### config.mk
export PLATFORM = asap7
export DESIGN_NAME = reset_seq_ctrl
export DESIGN_NICKNAME = d
export VERILOG_FILES = /design/src/rtl/reset_seq_ctrl.sv
export SDC_FILE = /design/constraint.sdc
export NUM_CORES = 1
export LEC_CHECK = 0
export BUFFER_PORTS_ARGS = -buffer_cell BUFx2_ASAP7_75t_R
export CAP_MARGIN = 20
export CORE_MARGIN = 1
export CORE_UTILIZATION = 59
export CORNER = BC
export DETAILED_ROUTE_END_ITERATION = 6
export GPL_TIMING_DRIVEN = 0
export HOLD_SLACK_MARGIN = 2.0
export PLACE_DENSITY = 0.79
export SETUP_SLACK_MARGIN = 2.0
export SLEW_MARGIN = 0
export SYNTH_ARGS = -nofsm -noshare
export SYNTH_HDL_FRONTEND = slang
export SYNTH_SLANG_ARGS = --single-unit
### constraint.sdc
# times in ps, capacitances in fF
create_clock -name clk -period 240 [get_ports clk]
set_clock_uncertainty 5 [all_clocks]
set_input_delay 24 -clock clk [delete_from_list [all_inputs] [get_ports clk]]
set_output_delay 24 -clock clk [all_outputs]
set_load 2 [all_outputs]
### src/rtl/reset_seq_ctrl.sv
// Staged reset sequencer: PLL lock stretch, peripheral release, then CPU release.
// Optional button debounce is built only when RESET_SEQ_DEBOUNCE_EN is defined.
module reset_seq_ctrl #(
    parameter int unsigned STRETCH_CYCLES  = 255,
    parameter int unsigned STAGE_GAP       = 16,
    parameter int unsigned DEBOUNCE_CYCLES = 10000
) (
    input  logic       clk,
    input  logic       reset,
    input  logic       pll_locked,
    input  logic       btn_reset,
    output logic       periph_reset,
    output logic       cpu_reset,
    output logic       seq_done,
    output logic [7:0] lock_loss_cnt
);

    typedef enum logic [1:0] {StWaitLock, StStretch, StPeriph, StRun} state_e;

    localparam logic [15:0] StretchLast = 16'(STRETCH_CYCLES - 1);
    localparam logic [15:0] GapLast     = 16'(STAGE_GAP - 1);

    logic lock_meta_q, lock_s_q, btn_meta_q, btn_s_q;
    logic btn_req;

    always_ff @(posedge clk or posedge reset) begin
        if (reset) begin
            lock_meta_q <= 1'b0;
            lock_s_q    <= 1'b0;
            btn_meta_q  <= 1'b0;
            btn_s_q     <= 1'b0;
        end else begin
            lock_meta_q <= pll_locked;
            lock_s_q    <= lock_meta_q;
            btn_meta_q  <= btn_reset;
            btn_s_q     <= btn_meta_q;
        end
    end

`ifdef RESET_SEQ_DEBOUNCE_EN
    localparam logic [15:0] DbLast = 16'(DEBOUNCE_CYCLES - 1);

    logic [15:0] db_cnt_q, db_cnt_d;
    logic        btn_req_q, btn_req_d;

    // Counter runs only while the synchronized level disagrees with the accepted one.
    always_comb begin
        db_cnt_d  = '0;
        btn_req_d = btn_req_q;
        if (btn_s_q != btn_req_q) begin
            if (db_cnt_q == DbLast) begin
                btn_req_d = btn_s_q;
            end else begin
                db_cnt_d = db_cnt_q + 16'd1;
            end
        end
    end

    always_ff @(posedge clk or posedge reset) begin
        if (reset) begin
            db_cnt_q  <= '0;
            btn_req_q <= 1'b0;
        end else begin
            db_cnt_q  <= db_cnt_d;
            btn_req_q <= btn_req_d;
        end
    end

    assign btn_req = btn_req_q;
`else
    assign btn_req = btn_s_q;
`endif

    state_e      state_q, state_d;
    logic [15:0] cnt_q, cnt_d;
    logic        periph_q, periph_d;
    logic        cpu_q, cpu_d;
    logic        done_q, done_d;
    logic [7:0]  loss_q, loss_d;
    logic        abort;

    assign abort = !lock_s_q || btn_req;

    always_comb begin
        state_d  = state_q;
        cnt_d    = cnt_q;
        periph_d = periph_q;
        cpu_d    = cpu_q;
        done_d   = done_q;
        loss_d   = loss_q;
        if (state_q != StWaitLock && abort) begin
            // Abort outranks the terminal-count transitions.
            state_d  = StWaitLock;
            cnt_d    = '0;
            periph_d = 1'b1;
            cpu_d    = 1'b1;
            done_d   = 1'b0;
            if (state_q == StRun && !lock_s_q && loss_q != 8'hFF) begin
                loss_d = loss_q + 8'd1;
            end
        end else begin
            unique case (state_q)
                StWaitLock: begin
                    cnt_d = '0;
                    if (lock_s_q && !btn_req) begin
                        state_d = StStretch;
                    end
                end
                StStretch: begin
                    if (cnt_q == StretchLast) begin
                        state_d  = StPeriph;
                        cnt_d    = '0;
                        periph_d = 1'b0;
                    end else begin
                        cnt_d = cnt_q + 16'd1;
                    end
                end
                StPeriph: begin
                    if (cnt_q == GapLast) begin
                        state_d = StRun;
                        cnt_d   = '0;
                        cpu_d   = 1'b0;
                        done_d  = 1'b1;
                    end else begin
                        cnt_d = cnt_q + 16'd1;
                    end
                end
                StRun: begin
                    cnt_d = '0;
                end
                default: begin
                    state_d = StWaitLock;
                end
            endcase
        end
    end

    always_ff @(posedge clk or posedge reset) begin
        if (reset) begin
            state_q  <= StWaitLock;
            cnt_q    <= '0;
            periph_q <= 1'b1;
            cpu_q    <= 1'b1;
            done_q   <= 1'b0;
            loss_q   <= '0;
        end else begin
            state_q  <= state_d;
            cnt_q    <= cnt_d;
            periph_q <= periph_d;
            cpu_q    <= cpu_d;
            done_q   <= done_d;
            loss_q   <= loss_d;
        end
    end

    assign periph_reset  = periph_q;
    assign cpu_reset     = cpu_q;
    assign seq_done      = done_q;
    assign lock_loss_cnt = loss_q;

endmodule

==> qor.yml, run 1 <==
root_buffer: "BUFx2"
synth_cell_types: 24
rsz0062_at_grt: "no"
worst_slew_pin_slew_ps: 200
fillCellCount: 177
overflow: 0
dp_hpwl_um: 265
drt_first_pass_iters: 4
dieWidth_um: 8.25
clk_pin_slew_ps: 22
cts_tree: "done"
fin_nets: 213
clock-sinks: 33
fmax_mhz: 4490
synthFlopType: "DFFASRHQNx1"
io-pin-count: 15
synthArstFlopShare_pct: 100
postRouteAntennaNets: 0
rr_startpoint: "cnt_q[1]$_DFF_PP0_"
preCtsSetupSlack_ps: 24.0
ys_warn_count: 1
tns_ps: 0
slew_headroom_pct: 37.5
coreArea_um2: 36.9
placed_area_um2: 26.7
powerDensity_nw_per_um2: 9340
die_y_um: 8.25
r2r_slack_ps: 17
wl_per_cell_um: 1.41
cts_max_level: 2
dieArea_um2: 68.0
netlist.area_leader.share_pct: 54.3
drc: 0
crit_fanout: 6
initial_core_util_pct: 62.5
port_buffers: 14
crit_path_start_kind: "flip-flop"
synth_area_per_cell_um2: 0.153
syn_area_um2: 23.0
cp-end-kind: "flip-flop"
timing.final.crit_share_pct: 92.8
drt_iter0_drc: 13
required_ps: 259
setup_viol_count_final: 0
cp_data_arrival_time_ps: 241
r2r_end: "cnt_q[13]$_DFF_PP0_"
worstSetupPathType: "flip-flop to flip-flop"
synthTopCellsByCount: "33 x DFFASRHQNx1, 21 x INVx1, 13 x AND3x1"
yosys.area.top_type: "DFFASRHQNx1"
setup_slack_ps: 17.4
cts_buffers: 5
drive_above_1_share_pct: 24.9
antenna_cells: 0
area_growth_pct: 20.3
gp_congestion: 0.506
clockBufferDepth: 2
synth_seq_cells: 33
hold_path_class: "input pin to flip-flop"
cts_resized: 0
cap_violations: 0
slew_violations: 0
hp-start: "btn_reset"
period_needed_ps: 223
grt_max_degree: 34
status: "complete, no violations"
synthTopCellsByArea: "DFFASRHQNx1 54%, AND3x1 4.9%, NAND2x1 4.6%, OR3x1 4.6%, INVx1 4.0%"
std_cell_rows: 22
grt_pass1_wl_um: 622
whs_path_depth: 3
grt_pass1_vias: 1472
grt.total_usage_pct: 7.17
hold_viol: 0
ir_worst_vdd_mv: 3.10
synth.most_common_cell: "DFFASRHQNx1"
clkLatencyLatePin_ps: 37
wirelength_um: 357
yosysSeqAreaShare_pct: 54.3
worstHoldEndpoint: "btn_meta_q$_DFF_PP0_"
vias: 1511
worstRegToRegCells: 5
fin_area_um2: 27.7
leakagePower_nw: 12.4
synth_cells: 151
viasPerCell: 5.97
where the power goes:
| part | switching, mW | total, mW | internal (mW) |
|---|---|---|---|
| clock network | 0.0633 | 0.115 | 0.0520 |
| registers | 0.00101 | 0.125 | 0.124 |
| logic | 0.0136 | 0.0188 | 0.00515 |
state kept, by name (all words and copies together) (netlist names):
signal	count
seq_done	1
btn_req	1
periph_reset	1
cnt_q	16
state_q	2
lock_s_q	1
lock_loss_cnt	8
btn_meta_q	1
cpu_reset	1
lock_meta_q	1
routing by layer:
layer	vias up	global-route usage [%]	wire length, um
M1	589	-	-
M3	81	15.1	192
M2	826	14.5	124
M7	-	0	0
M6	0	0	0
M5	0	2.84	9
M4	15	2.70	31
metrics by stage:
step / instances / total power, mW / util, % / hold slack, ps
2_1_floorplan: 183 / 0.143 / - / 9.03
3_5_place_dp: 241 / 0.146 / 72.5 / 20.1
6_report: 253 / 0.259 / 75.1 / 4.20
3_3_place_gp: 241 / 0.145 / 72.5 / 20.1
4_1_cts: 252 / 0.260 / 74.9 / 2.79
5_1_grt: 253 / 0.268 / 75.1 / 2.61
cell type report:
cell class	instances	area [um2]	share of cell area, %
flip-flops and latches	33	12.5	45.1
multi-input cells	94	9.35	33.7
tie cells	33	1.44	5.21
repair buffers	19	1.39	5.00
well taps	44	1.28	4.63
inverters	21	0.919	3.31
clock buffers	7	0.612	2.21
plain buffers	2	0.219	0.789
critical path: stages (launching register included):
cell and delay [ps]:
DFFASRHQNx1 60, OR4x1 36, OR3x2 34, OR4x1 32, XOR2x2 26, AND2x2 14
timing repair:
action / CTS / global route
hold buffers: 4 / 1
hold endpoints to repair: 2 / 1
setup buffers: 0 / 0
logic make-up (layout without fill, tap and decap cells):
family,Yosys count,in the layout,share of synthesized area [%]
simple gates,69,69,27.6
flops,33,33,54.3
buf+inv,23,49,4.94
compound gates,18,18,8.10
xor+xnor,7,7,4.87
other cells,1,33,0.190
layout by cell type (no fill, tap or decap), drive strengths merged:
master and n:
OA21 4, BUF 28, OA211 1, AND4 5
XOR2 4, OR4 9, XNOR2 3, INV 21
NOR3 1, OR2 5, TIEHI 33, AND2 6
OAI21 4, AND3 13, DFFASRHQN 33, AO21 6
NOR2 4, OR5 1, OR3 13, NAND2 12
AO32 1, AOI21 2
how the worst max path moves through the flow:
stage | start | to | slack [ps]
2_1_floorplan | cnt_q[1]$_DFF_PP0_ | cnt_q[13]$_DFF_PP0_ | 33
3_5_place_dp | cnt_q[1]$_DFF_PP0_ | cnt_q[13]$_DFF_PP0_ | 24
6_report | cnt_q[1]$_DFF_PP0_ | cnt_q[13]$_DFF_PP0_ | 17
5_1_grt | cnt_q[1]$_DFF_PP0_ | cnt_q[13]$_DFF_PP0_ | 13
3_3_place_gp | cnt_q[1]$_DFF_PP0_ | cnt_q[13]$_DFF_PP0_ | 25
4_1_cts | cnt_q[1]$_DFF_PP0_ | cnt_q[13]$_DFF_PP0_ | 19
Power figures use the tool's default switching activity.
==> inputs of run 2 (changes only) <==
--- a/config.mk
+++ b/config.mk
@@ -5,7 +5,7 @@
 export SDC_FILE = /design/constraint.sdc
 export NUM_CORES = 1
 export LEC_CHECK = 0
-export BUFFER_PORTS_ARGS = -buffer_cell BUFx2_ASAP7_75t_R
+export BUFFER_PORTS_ARGS = -buffer_cell BUFx3_ASAP7_75t_R
 export CAP_MARGIN = 20
 export CORE_MARGIN = 1
 export CORE_UTILIZATION = 59
==> run 2 against run 1 <==
Compared with the run above: global-route usage fell by 0.17 points; clock-buffer cell count unchanged; routed wire length fell by 1.1%.
==> qor.yml, run 2 (synthesis gave the netlist of run 1 again) <==
cts_tree: "done"
period_needed_ps: 221
root_buffer: "BUFx2"
crit_path_start_kind: "flip-flop"
setup_slack_ps: 18.6
status: "complete, no violations"
cpMostUsedCell: "OR4x1"
worstSetupPathType: "flip-flop to flip-flop"
slowest_delay_ps: 60
grt_pass1_wl_um: 596
required_ps: 260
dieArea_um2: 68.0
port_buffers: 14
fin_nets: 214
cap_violations: 0
std_cell_rows: 22
switching_share_pct: 30.5
total_power_mw: 0.261
ir_worst_vdd_mv: 3.39
worst_path_max_delay_cell: "DFFASRHQNx1"
clkLatencyLatePin_ps: 37
hold_viol: 0
cts_buffers: 5
die_y_um: 8.25
area_growth_pct: 21.5
gp_congestion: 0.505
overflow: 0
antenna_cells: 0
finish.utilization_pct: 75.9
rsz0062_at_grt: "no"
timing.final.crit_share_pct: 92.3
powerDensity_nw_per_um2: 9330
grt.total_usage_pct: 7.00
leakagePower_nw: 12.9
worst_slew_pin_slew_ps: 202
setup_viol_count_final: 0
drt_first_pass_iters: 2
p_sw_mw: 0.0797
clk_pin_slew_ps: 22
fmax_mhz: 4520
p_clk_share_pct: 44.8
wirelength_um: 353
layout_common_cells: "33 x DFFASRHQNx1, 33 x TIEHIx1, 21 x INVx1"
viasPerCell: 5.91
wl_per_cell_um: 1.39
slew_violations: 0
clock-sinks: 33
largest_reg_flops: 16
seqPwrFrac_pct: 47.8
postRouteAntennaNets: 0
tns_ps: 0
combinationalPowerShare_pct: 7.5
initial_core_util_pct: 62.5
grt_max_degree: 34
drt_iter0_drc: 22
slew_headroom_pct: 37.0
largest_register: "cnt_q"
drc: 0
dp_hpwl_um: 256
grt_pass1_vias: 1433
preCtsSetupSlack_ps: 22.9
vias: 1500
clockBufferDepth: 2
crit_fanout: 6
cts_max_level: 2
dieWidth_um: 8.25
cts_resized: 0
hold_path_class: "input pin to flip-flop"
cp_data_arrival_time_ps: 241
internal_power_mw: 0.182
cp_cell_sequence: "OR4x1 -> OR3x2 -> OR4x1 -> XOR2x2 -> AND2x2"
io-pin-count: 15
cp-end-kind: "flip-flop"
drive_above_1_share_pct: 25.2
coreArea_um2: 36.9
run 2: repair_timing:
| item | 4_1_cts | 5_1_grt |
|---|---|---|
| hold endpoints to repair | 2 | 0 |
| hold buffers | 6 | 0 |
| setup buffers | 0 | 0 |
run 2: final timing paths:
| kind | startpoint | endpoint | slack, ps | cells past startpoint |
|---|---|---|---|---|
| worst max-delay path | cnt_q[1]$_DFF_PP0_ | cnt_q[13]$_DFF_PP0_ | 19 | 5 |
| worst min-delay path | btn_reset | btn_meta_q$_DFF_PP0_ | 15 | 4 |
| worst max register to register | cnt_q[1]$_DFF_PP0_ | cnt_q[13]$_DFF_PP0_ | 19 | 5 |
| worst min register to register | btn_meta_q$_DFF_PP0_ | btn_req$_DFF_PP0_ | 26 | 1 |
| max in group asynchronous | reset | cpu_reset$_DFFE_PP1P_ | 130 | 2 |
| min in group asynchronous | reset | cnt_q[13]$_DFF_PP0_ | 30 | 2 |
run 2: worst max-delay path: cells and delay by family (launching register included):
| family | cells | cell delay (ps) |
|---|---|---|
| AND/OR/NAND/NOR | 4 | 116 |
| flip-flops | 1 | 60 |
| XOR/XNOR | 1 | 26 |
run 2: metrics by stage:
stage | hold slack [ps] | instances | cell area (um2)
2_1_floorplan | 9.03 | 183 | 24.4
3_3_place_gp | 19.2 | 241 | 26.9
3_5_place_dp | 19.2 | 241 | 26.9
4_1_cts | 13.4 | 254 | 28.0
5_1_grt | 12.0 | 254 | 28.0
6_report | 14.7 | 254 | 28.0
run 2: power groups by stage:
stage          Clock [mW]  Sequential, mW  Combinational [mW]
6_report            0.117           0.125              0.0195
5_1_grt             0.124           0.125              0.0207
4_1_cts             0.118           0.125              0.0192
3_5_place_dp            0           0.129              0.0170
3_3_place_gp            0           0.129              0.0168
2_1_floorplan           0           0.129              0.0144
run 2: cell type report:
class,instances,area (um2)
plain buffers,2,0.219
clock buffers,7,0.612
fillers,175,8.89
inverters,21,0.919
multi-input cells,94,9.35
flip-flops and latches,33,12.5
well taps,44,1.28
tie cells,33,1.44
repair buffers,20,1.66
run 2: metal layers:
metal | GRT usage (%) | vias to the layer above | wire (um)
M7 | 0 | - | 0
M6 | 0 | 0 | 0
M5 | 3.54 | 0 | 13
M4 | 3.01 | 15 | 33
M3 | 14.1 | 84 | 180
M2 | 13.9 | 810 | 125
M1 | - | 591 | -
==> inputs of run 3 (changes only) <==
--- a/config.mk
+++ b/config.mk
@@ -8,13 +8,15 @@
 export BUFFER_PORTS_ARGS = -buffer_cell BUFx3_ASAP7_75t_R
 export CAP_MARGIN = 20
 export CORE_MARGIN = 1
-export CORE_UTILIZATION = 59
+export CORE_UTILIZATION = 61
 export CORNER = BC
+export CTS_BUF_LIST = BUFx8_ASAP7_75t_R
 export DETAILED_ROUTE_END_ITERATION = 6
 export GPL_TIMING_DRIVEN = 0
 export HOLD_SLACK_MARGIN = 2.0
-export PLACE_DENSITY = 0.79
+export PLACE_DENSITY = 0.81
 export SETUP_SLACK_MARGIN = 2.0
+export SKIP_LAST_GASP = 1
 export SLEW_MARGIN = 0
 export SYNTH_ARGS = -nofsm -noshare
 export SYNTH_HDL_FRONTEND = slang
==> run 3 against run 2 <==
Compared with the run above: worst setup slack gained 2.5 ps; global-route usage grew 0.28 points; critical path depth is the same; die area shrank 2.5%; first-iteration DRC count shrank 36%; largest cell class unchanged; highest routed layer unchanged.
==> qor.yml, run 3 (synthesis gave the netlist of run 1 again) <==
fin_nets: 212
grt_max_degree: 34
std_cell_rows: 22
cts_tree: "done"
drive_above_1_share_pct: 23.4
worst_slew_pin_slew_ps: 201
initial_core_util_pct: 63.6
cp-end-kind: "flip-flop"
wirelength_um: 359
antenna_cells: 0
crit_fanout: 6
status: "complete, no violations"
gr-usage-m3_pct: 15.3
clk_pin_slew_ps: 11
viasPerCell: 5.95
drc: 0
dieArea_um2: 66.3
clock-sinks: 33
clkLatencyLatePin_ps: 35
slew_violations: 0
io-pin-count: 15
ir_worst_vdd_mv: 3.78
gp_congestion: 0.498
largest_register: "cnt_q"
total_power_mw: 0.311
fmax_mhz: 4570
cp_data_arrival_time_ps: 236
drt_iter0_drc: 14
area_growth_pct: 22.6
cts_buffers: 5
die_y_um: 8.15
rr_startpoint: "cnt_q[1]$_DFF_PP0_"
cts_resized: 0
drt_first_pass_iters: 2
setup_slack_ps: 21.1
powerDensity_nw_per_um2: 11000
grt_pass1_vias: 1450
coreArea_um2: 36.2
preCtsSetupSlack_ps: 24.2
crit_path_start_kind: "flip-flop"
hp-start: "pll_locked"
worstSetupPathType: "flip-flop to flip-flop"
leakagePower_nw: 13.2
cts_max_level: 2
overflow: 0
hold_viol: 0
grt_use_m4_pct: 2.79
wl_per_cell_um: 1.42
tns_ps: 0
fillCellCount: 173
slew_headroom_pct: 37.1
root_buffer: "BUFx8"
largest_reg_flops: 16
setup_viol_count_final: 0
use_m2_pct: 14.6
dp_hpwl_um: 257
layout_common_cells: "33 x DFFASRHQNx1, 33 x TIEHIx1, 24 x INVx1"
timing.final.crit_share_pct: 91.2
crit_path_start: "cnt_q[1]$_DFF_PP0_"
cap_violations: 0
required_ps: 257
hold_path_class: "input pin to flip-flop"
grt_pass1_wl_um: 616
rsz0062_at_grt: "no"
period_needed_ps: 219
vias: 1506
busiest_layer: "M3"
port_buffers: 14
dieWidth_um: 8.15
postRouteAntennaNets: 0
grt.total_usage_pct: 7.28
clockBufferDepth: 2
run 3: critical path, stage by stage (launching register included):
cell         delay, ps
DFFASRHQNx1         56
OR4x1               37
OR3x2               34
OR4x1               33
XOR2x2              26
AND2x2              14
run 3: final cells by class:
cell class / count / area [um2] / share of cell area (%)
flip-flops and latches: 33 / 12.5 / 44.3
multi-input cells: 94 / 9.35 / 33.1
repair buffers: 18 / 1.52 / 5.37
tie cells: 33 / 1.44 / 5.11
well taps: 44 / 1.28 / 4.54
inverters: 21 / 0.919 / 3.25
clock buffers: 5 / 0.875 / 3.10
plain buffers: 2 / 0.219 / 0.774
clock inverters: 3 / 0.131 / 0.465
run 3: path summary, 6_finish.rpt:
| kind | cells past startpoint | to | slack, ps |
|---|---|---|---|
| max reg2reg | 5 | cnt_q[13]$_DFF_PP0_ | 21 |
| max in group asynchronous | 2 | periph_reset$_DFFE_PP1P_ | 126 |
| min reg2reg | 1 | btn_req$_DFF_PP0_ | 27 |
| min | 3 | lock_meta_q$_DFF_PP0_ | 7 |
| max | 5 | cnt_q[13]$_DFF_PP0_ | 21 |
| min in group asynchronous | 2 | btn_meta_q$_DFF_PP0_ | 33 |
run 3: power breakdown:
group          internal (mW)  switching, mW  total (mW)
combinational        0.00526         0.0135      0.0188
sequential             0.125        0.00105       0.126
clock                 0.0970         0.0692       0.166
run 3: stage by stage:
| step | hold WS [ps] | instances | area [um2] | utilization [%] |
|---|---|---|---|---|
| after CTS | 5.66 | 253 | 28.2 | 77.9 |
| after detailed placement | 19.2 | 241 | 26.9 | 74.3 |
| after global placement | 19.2 | 241 | 26.9 | 74.3 |
| final | 6.86 | 253 | 28.2 | 77.9 |
| after global routing | 5.48 | 253 | 28.2 | 77.9 |
| after floorplan | 9.03 | 183 | 24.4 | - |
run 3: layer usage:
metal	vias up	wire, um
M7	-	0
M6	0	0
M5	0	12
M4	14	29
M3	74	191
M2	830	126
M1	588	-
run 3: repair_timing:
item	4_1_cts	5_1_grt
endpoints found under the hold margin	2	0
hold buffers	4	0
setup buffers	0	0
